### config.mk
export PLATFORM = asap7
export DESIGN_NAME = mealy_overlap_11010
export DESIGN_NICKNAME = d
export VERILOG_FILES = /design/src/rtl/mealy_overlap_11010_pkg.sv /design/src/rtl/mealy_overlap_11010.sv
export SDC_FILE = /design/constraint.sdc
export NUM_CORES = 1
export LEC_CHECK = 0
export ABC_AREA = 1
export BUFFER_PORTS_ARGS = -buffer_cell BUFx3_ASAP7_75t_R
export CORE_AREA = 1 1 5.1 5.3
export CORNER = TC
export DETAILED_ROUTE_END_ITERATION = 12
export DIE_AREA = 0 0 6.1 6.3
export PLACE_DENSITY = 0.38
export SLEW_MARGIN = 0
export SYNTH_ARGS = -nofsm -noshare
export SYNTH_HDL_FRONTEND = slang
export SYNTH_SLANG_ARGS = --single-unit
### constraint.sdc
# times in ps, capacitances in fF
create_clock -name clk -period 385 [get_ports clk]
set_input_delay 0 -clock clk [delete_from_list [all_inputs] [get_ports clk]]
set_output_delay 0 -clock clk [all_outputs]
set_load 0.5 [all_outputs]
### src/rtl/mealy_overlap_11010_pkg.sv
// Shared types and constants for the 11010 overlapping Mealy pattern detector.
// Reference models elsewhere pick up PATTERN from here rather than hard-coding it.
package mealy_overlap_11010_pkg;

  typedef enum logic [2:0] {
    S_IDLE = 3'd0,
    S_1    = 3'd1,
    S_11   = 3'd2,
    S_110  = 3'd3,
    S_1101 = 3'd4
  } state_e;

  localparam logic [4:0] PATTERN     = 5'b11010;
  localparam int         PATTERN_LEN = 5;

endpackage

### src/rtl/mealy_overlap_11010.sv
// Serial Mealy detector for 1,1,0,1,0 with overlap; data_out is a combinational
// single-cycle strobe raised while the final 0 is present on data_in.
module mealy_overlap_11010
  import mealy_overlap_11010_pkg::*;
(
  input  logic clk,
  input  logic rst,
  input  logic data_in,
  output logic data_out
);

  state_e state_q;
  state_e state_d;
  logic   match_d;

  always_ff @(posedge clk or negedge rst) begin
    if (!rst) begin
      state_q <= S_IDLE;
    end else begin
      state_q <= state_d;
    end
  end

  // State names are the matched prefix; S_1101 on a 1 falls back to the reusable "11".
  always_comb begin
    state_d = S_IDLE;
    match_d = 1'b0;
    case (state_q)
      S_IDLE: state_d = data_in ? S_1 : S_IDLE;
      S_1:    state_d = data_in ? S_11 : S_IDLE;
      S_11:   state_d = data_in ? S_11 : S_110;
      S_110:  state_d = data_in ? S_1101 : S_IDLE;
      S_1101: begin
        state_d = data_in ? S_11 : S_IDLE;
        match_d = ~data_in;
      end
      default: begin
        state_d = S_IDLE;
        match_d = 1'b0;
      end
    endcase
  end

  assign data_out = match_d & rst;

endmodule

==> flow_summary.yaml, run 1 <==
cells_and_area:
  regMostFlops: "state_q"
  n_antenna_cell: 0
  top_regs: "state_q: 3 flops"
  area_growth_pct: 56.7
  final_core_utilization_pct: 28.0
  drive_above_1_share_pct: 35.3
  largest_register_ffs: 3
  fin_nets: 38
floorplanning:
  io_pins: 4
  core.rowCount: 15
  die-area_um2: 38.4
  core_area_um2: 16.4
  die_y_um: 6.30
  start_util_pct: 17.9
  die_x_um: 6.10
logic_synthesis:
  yosysTopAreaCell: "DFFASRHQNx1"
  ys_seq_area_share_pct: 38.8
  synth_top_area_share_pct: 38.8
  synth_area_per_cell_um2: 0.133
  synthAdderAreaFrac_pct: 0
  syn-cell-area_um2: 2.93
  synth_xor_area_share_pct: 0
  netlist_instances: 22
  yosys_warnings: 1
  synth_compound_area_share_pct: 8.96
  ys_seq_elements: 3
  synth_cell_type_count: 11
  synth_comb_area_leader: "simple AND/OR/NAND/NOR gates"
  yosys.area_share.simple_pct: 39.8
  yosys-top-cells-area: "DFFASRHQNx1, NAND2x1, NOR2x1"
timing:
  rsz0062_at_grt: "no"
  setup_tns_ps: 0
  tightest_slew_ps: 63.6
  min_period_ps: 190
  setup_ws_ps: 195
  final_max_slew_viol_count: 0
  relSlewSlack_pct: 80.1
  max_freq_ghz: 5.27
  fin_worst_skew_ps: 1.13
  hold_viol_final: 0
  finalCritPeriodShare_pct: 49.3
  setup_viol: 0
setup_path:
  worst_setup_path_end_kind: "output port"
  critPathRequiredTime_ps: 385
  cp_max_fo: 5
  path_class: "reg2out"
  critPathArrivalTime_ps: 190
  rr_worst_depth: 3
  reg2reg_from: "state_q[1]"
  worstSetupStartpoint: "state_q[1]"
  startpoint_type: "register"
drt:
  wl_um: 48
  first_pass_iters: 1
  avgViaCountPerCell: 3.45
  ant_nets: 0
  first_iter_violations: 0
  vias: 221
  avgRoutedWirePerCell_um: 0.750
  remaining_drc_errors: 0
power_and_ir_drop:
  fin_total_pwr_uw: 52.4
  ir_drop_mv: 2.04
  pwr_density_cell_nw_per_um2: 11400
  p_leak_nw: 2.48
cts:
  clkTransAtPathRegs_ps: 10
  clock_sinks: 3
  root_buffer: "BUFx2"
  clk_path_buf_depth: 2
  holdBufCountCts: 4
  ctsHtreeMaxLevel: 1
  ctsResizeCount: 0
  cts_tree: "built"
  clk_latency_ps: 34
  cts_setup_buffers: 0
  numCtsBuffers: 3
min_path:
  hp-class: "in2async"
place:
  dp_slack_ps: 221
  gp_congestion: 0.457
  dpl.hpwl_um: 38.1
  io_buffer_count: 3
global_route:
  grt-ovfl-total: 0
  grt_usage_pct: 1.91
  grt_pass1_wl_um: 83
  first_global_vias: 227
  grt_start_max_net_pins: 6
flow_run:
  drv_cap: 0
run_status:
  status: "finished, final reports clean"
-- final cells by class --
| cell class | instances | area [um^2] |
|---|---|---|
| Fill cell | 87 | 11.8 |
| Multi-Input combinational cell | 13 | 1.43 |
| Sequential cell | 3 | 1.14 |
| Tap cell | 30 | 0.875 |
| Timing Repair Buffer | 7 | 0.554 |
| Clock buffer | 4 | 0.292 |
| Inverter | 4 | 0.175 |
| Tie cell | 3 | 0.131 |
-- worst paths after layout --
check | to | slack, ps
worst min-delay path | state_q[2] | 4
worst max register to register | state_q[1] | 225
worst min register to register | state_q[2] | 77
worst max-delay path | data_out | 195
min in group clk | state_q[0] | 14
max in group asynchronous | state_q[0] | 365
-- per-layer routing --
layer  part of all wire, %  up-vias  wire (um)  track usage [%]
M7                       0        -          0                0
M3                      46       17         22             3.17
M6                       0        0          0                0
M4                      10        6          5             1.15
M2                      33      113         16             3.49
M5                     8.3        0          4             1.74
M1                       -       85          -                -
-- cell families after synthesis --
kind of cell / Yosys count
flops: 3
other cells: 1
buf+inv: 5
simple gates: 11
compound gates: 2
-- cell usage in the layout (no fill, tap or decap) --
master / count
NAND2x1: 5
BUFx2: 8
INVx1: 4
NOR2x1: 3
AND2x4: 1
OAI22x1: 1
TIEHIx1: 3
AOI21x1: 1
BUFx3: 3
NOR3x1: 1
DFFASRHQNx1: 3
NAND3x1: 1
-- report_power, final --
part | switching, mW | total, mW | leakage (nW) | internal [mW]
Sequential | 0.00666 | 0.0194 | 0.469 | 0.0127
Clock | 0.00517 | 0.0155 | 0.273 | 0.0103
Combinational | 0.00974 | 0.0175 | 1.74 | 0.00780
Total | 0.0216 | 0.0524 | 2.48 | 0.0308
-- worst max-delay path, stage by stage, from the launching register on --
cell         delay, ps
DFFASRHQNx1         82
NAND3x1             39
NOR2x1              15
BUFx3               19
-- per-stage QoR --
stage               hold slack [ps]  cell area (um^2)  std cells
detailed placement            -6.66              4.01         56
global placement              -6.75              4.01         56
CTS                            3.79              4.59         64
floorplan                     -21.2              3.02         24
finish                         4.30              4.59         64
global route                   3.79              4.59         64
-- synthesized netlist by cell type (all sizes together) --
cell type	number
INV	4
NOR2	3
NAND3	1
DFFASRHQN	3
TIEHI	1
AOI21	1
OAI22	1
AND2	1
NAND2	5
BUF	1
NOR3	1
Power figures use the tool's default switching activity.
==> run 2: changes to the inputs <==
clock period = 195 ps   (was 385 ps; I/O delays follow)
==> flow_summary.yaml, run 2 (synthesized netlist as in run 1, its figures left out) <==
run_status:
  status: "finished, final reports clean"
setup_path:
  path_class: "reg2out"
  slowest_stage: "DFFASRHQNx1"
  crit_chain: "INVx1, NAND3x1, NOR2x1, BUFx3"
  startpoint_type: "register"
  path_delay_family: "flip-flops"
  cp_max_fo: 4
  cpPeakStageDelay_ps: 74
  critPathArrivalTime_ps: 184
  path_buf_inv: 2
  worst_setup_path_end_kind: "output port"
  critPathRequiredTime_ps: 195
flow_run:
  drv_cap: 0
drt:
  wl_um: 53
  vias: 229
  m2_length_um: 22
  remaining_drc_errors: 0
  first_pass_iters: 1
  avgViaCountPerCell: 3.37
  wl_m4_um: 1
  ant_nets: 0
  first_iter_violations: 0
  avgRoutedWirePerCell_um: 0.779
  wl_m3_um: 24
global_route:
  grt_pass1_wl_um: 79
  grt_start_max_net_pins: 6
  grt_usage_pct: 1.81
  first_global_vias: 233
  grt-ovfl-total: 0
timing:
  tightest_slew_ps: 57.8
  finalCritPeriodShare_pct: 94.2
  setup_viol: 0
  final_max_slew_viol_count: 0
  fin_worst_skew_ps: 1.50
  hold_viol_final: 0
  setup_tns_ps: 0
  min_period_ps: 184
  relSlewSlack_pct: 81.9
  rsz0062_at_grt: "no"
  setup_ws_ps: 11.3
  max_freq_ghz: 5.44
place:
  dp_slack_ps: 33.7
  io_buffer_count: 3
  dpl.hpwl_um: 35.3
  place_area_um2: 4.01
  gp_congestion: 0.457
  dp_cells: 56
floorplanning:
  core.rowCount: 15
  core_area_um2: 16.4
  die-area_um2: 38.4
  start_util_pct: 17.9
  io_pins: 4
  die_y_um: 6.30
  die_x_um: 6.10
cts:
  cts_tree: "built"
  clk_latency_ps: 34
  clkTransAtPathRegs_ps: 10
  numCtsBuffers: 3
  root_buffer: "BUFx2"
  clock_sinks: 3
  clk_path_buf_depth: 2
  ctsHtreeMaxLevel: 1
cells_and_area:
  top_regs: "state_q: 3 flops"
  stdcell_count: 68
  layout_common_cells: "BUFx2, BUFx3, NAND2x1, INVx1"
  layout_commonest_cell: "BUFx2"
  stdcell_area_um2: 4.94
  fin_nets: 42
  largest_register_ffs: 3
  drive_above_1_share_pct: 42.1
  area_growth_pct: 68.6
  final_core_utilization_pct: 30.1
  regMostFlops: "state_q"
  n_antenna_cell: 0
power_and_ir_drop:
  p_leak_nw: 3.03
  pwr_density_cell_nw_per_um2: 24400
  ir_drop_mv: 5.13
min_path:
  hp-class: "in2async"
==> run 2: cell count changes in the layout (fill, tap and decap cells not counted) <==
cell,delta
BUFx3,+4
==> run 2: report_power, final <==
| group | internal [mW] | leakage [nW] | switching, mW | total [mW] |
|---|---|---|---|---|
| logic | 0.0298 | 2.29 | 0.0242 | 0.0540 |
| registers | 0.0251 | 0.469 | 0.0120 | 0.0371 |
| clock network | 0.0204 | 0.273 | 0.00920 | 0.0296 |
| total | 0.0753 | 3.03 | 0.0454 | 0.121 |
==> run 2: what timing repair did <==
item / in CTS / in global routing
setup endpoints to repair: 0 / 1
resized for setup: 0 / 0
setup buffers: 0 / 4
hold endpoints to repair: 4 / 0
hold buffers: 4 / 0
==> run 2: final timing paths <==
| kind | start | end | slack (ps) | cells past startpoint |
|---|---|---|---|---|
| min in group clk | data_in | state_q[0] | 15 | 5 |
| max | state_q[2] | data_out | 11 | 4 |
| min | rst | state_q[2] | 5 | 4 |
| min reg2reg | state_q[0] | state_q[2] | 78 | 1 |
| max in group asynchronous | rst | state_q[0] | 173 | 4 |
| max reg2reg | state_q[1] | state_q[0] | 27 | 4 |
==> run 2: area by class of cell <==
| type | instances | area (um^2) |
|---|---|---|
| fillers | 97 | 11.5 |
| multi-input cells | 13 | 1.43 |
| flip-flops and latches | 3 | 1.14 |
| repair buffers | 11 | 0.904 |
| well taps | 30 | 0.875 |
| clock buffers | 4 | 0.292 |
| inverters | 4 | 0.175 |
| tie cells | 3 | 0.131 |
==> run 2: metal layers <==
layer,GRT usage (%),part of all wire (%)
M7,0,0
M6,0,0
M5,2.07,7.5
M4,1.03,1.9
M3,2.77,45
M2,3.29,42
==> run 2: stage by stage <==
stage / power (mW) / hold WS [ps]
after global placement: 0.0725 / -7.15
after CTS: 0.102 / 4.82
after floorplan: 0.0750 / -21.2
final: 0.121 / 5.00
after global routing: 0.126 / 5.84
after detailed placement: 0.0716 / -7.13
==> run 2: tightest hold or removal path: stages <==
cell and delay, ps:
BUFx2 13, BUFx2 16, BUFx3 16, BUFx2 20
==> run 3: changes to the inputs <==
BUFFER_PORTS_ARGS = default   (was -buffer_cell BUFx3_ASAP7_75t_R)
DONT_BUFFER_PORTS = 1   (was default)
PLACE_DENSITY = 0.36   (was 0.38)
clock period = 230 ps   (was 195 ps; I/O delays follow)
==> flow_summary.yaml, run 3 (synthesized netlist as in run 1, its figures left out) <==
min_path:
  min_path_cells: 3
  hold_path_end: "state_q[0]"
  hp-start: "data_in"
  hp-class: "in2reg"
timing:
  relSlewSlack_pct: 78.9
  rsz0062_at_grt: "no"
  hold_slack_ps: 1.27
  finalCritPeriodShare_pct: 75.2
  min_period_ps: 173
  setup_viol: 0
  setup_ws_ps: 57.0
  tightest_slew_ps: 67.5
  max_freq_ghz: 5.78
  setup_tns_ps: 0
  hold_viol_final: 0
  fin_worst_skew_ps: 1.44
  final_max_slew_viol_count: 0
drt:
  first_pass_iters: 1
  vias: 210
  remaining_drc_errors: 0
  avgRoutedWirePerCell_um: 0.710
  first_iter_violations: 0
  avgViaCountPerCell: 3.39
  ant_nets: 0
  wl_um: 44
run_status:
  status: "finished, final reports clean"
floorplanning:
  io_pins: 4
  core_area_um2: 16.4
  die_y_um: 6.30
  die_x_um: 6.10
  start_util_pct: 17.9
  core.rowCount: 15
  die-area_um2: 38.4
cts:
  ctsHtreeMaxLevel: 1
  clk_path_buf_depth: 2
  clock_sinks: 3
  root_buffer: "BUFx2"
  numCtsBuffers: 3
  clkTransAtPathRegs_ps: 9
  clk_latency_ps: 34
  cts_tree: "built"
  cts_setup_buffers: 0
place:
  place_area_um2: 3.75
  dp_slack_ps: 66.4
  io_buffer_count: 0
  dp_cells: 53
  dpl.hpwl_um: 35.4
  gp_congestion: 0.457
power_and_ir_drop:
  p_leak_nw: 2.15
  ir_drop_mv: 3.12
  fin_total_pwr_uw: 85.6
  pwr_density_cell_nw_per_um2: 19400
flow_run:
  drv_cap: 0
cells_and_area:
  layout_common_cells: "BUFx2, NAND2x1, INVx1"
  stdcell_count: 62
  layout_commonest_cell: "BUFx2"
  n_antenna_cell: 0
  area_growth_pct: 50.2
  drive_above_1_share_pct: 31.3
  stdcell_area_um2: 4.40
  nFillCells: 90
  final_core_utilization_pct: 26.8
  fin_nets: 36
  top_regs: "state_q: 3 flops"
  largest_register_ffs: 3
  regMostFlops: "state_q"
global_route:
  grt_start_max_net_pins: 6
  grt_usage_pct: 1.96
  grt-ovfl-total: 0
  first_global_vias: 209
  grt_pass1_wl_um: 84
setup_path:
  critPathArrivalTime_ps: 173
  startpoint_type: "register"
  path_class: "reg2out"
  worst_setup_path_end_kind: "output port"
  reg2reg_from: "state_q[1]"
  critPathRequiredTime_ps: 230
  reg2reg_slack_ps: 70
  cp_max_fo: 5
  r2r-end: "state_q[1]"
  rr_worst_depth: 3
## run 3: critical path, stage by stage, from the launching register on
cell and delay (ps):
DFFASRHQNx1 83, NAND3x1 40, NOR2x1 15
## run 3: worst max path at each step
stage / cells past startpoint / endpoint / startpoint
5_1_grt: 2 / data_out / state_q[1]
3_3_place_gp: 3 / state_q[1] / state_q[1]
2_1_floorplan: 4 / state_q[0] / state_q[0]
3_5_place_dp: 3 / state_q[1] / state_q[1]
4_1_cts: 2 / data_out / state_q[1]
6_report: 2 / data_out / state_q[1]
## run 3: area by class of cell
cell class	instances	area (um^2)	area share, %
clock buffers	4	0.292	6.62
inverters	4	0.175	3.97
multi-input cells	13	1.43	32.5
flip-flops and latches	3	1.14	25.8
well taps	30	0.875	19.9
tie cells	3	0.131	2.98
repair buffers	5	0.365	8.28
## run 3: per-layer routing
layer | GRT usage (%) | share of wire [%] | routed length, um
M6 | 0 | 0 | 0
M5 | 2.83 | 14 | 6
M2 | 3.89 | 43 | 19
M4 | 0.573 | 4.5 | 2
M7 | 0 | 0 | 0
M3 | 2.69 | 36 | 16
## run 3: timing repair
action                                 in CTS  in global routing
hold buffers                                5                  0
gates resized for setup                     0                  0
endpoints found under the hold margin       6                  0
## run 3: power by group
group	leakage (nW)	internal, mW	switching, mW
clock network	0.273	0.0173	0.00761
logic	1.40	0.0125	0.0153
registers	0.469	0.0213	0.0117
total	2.15	0.0511	0.0345
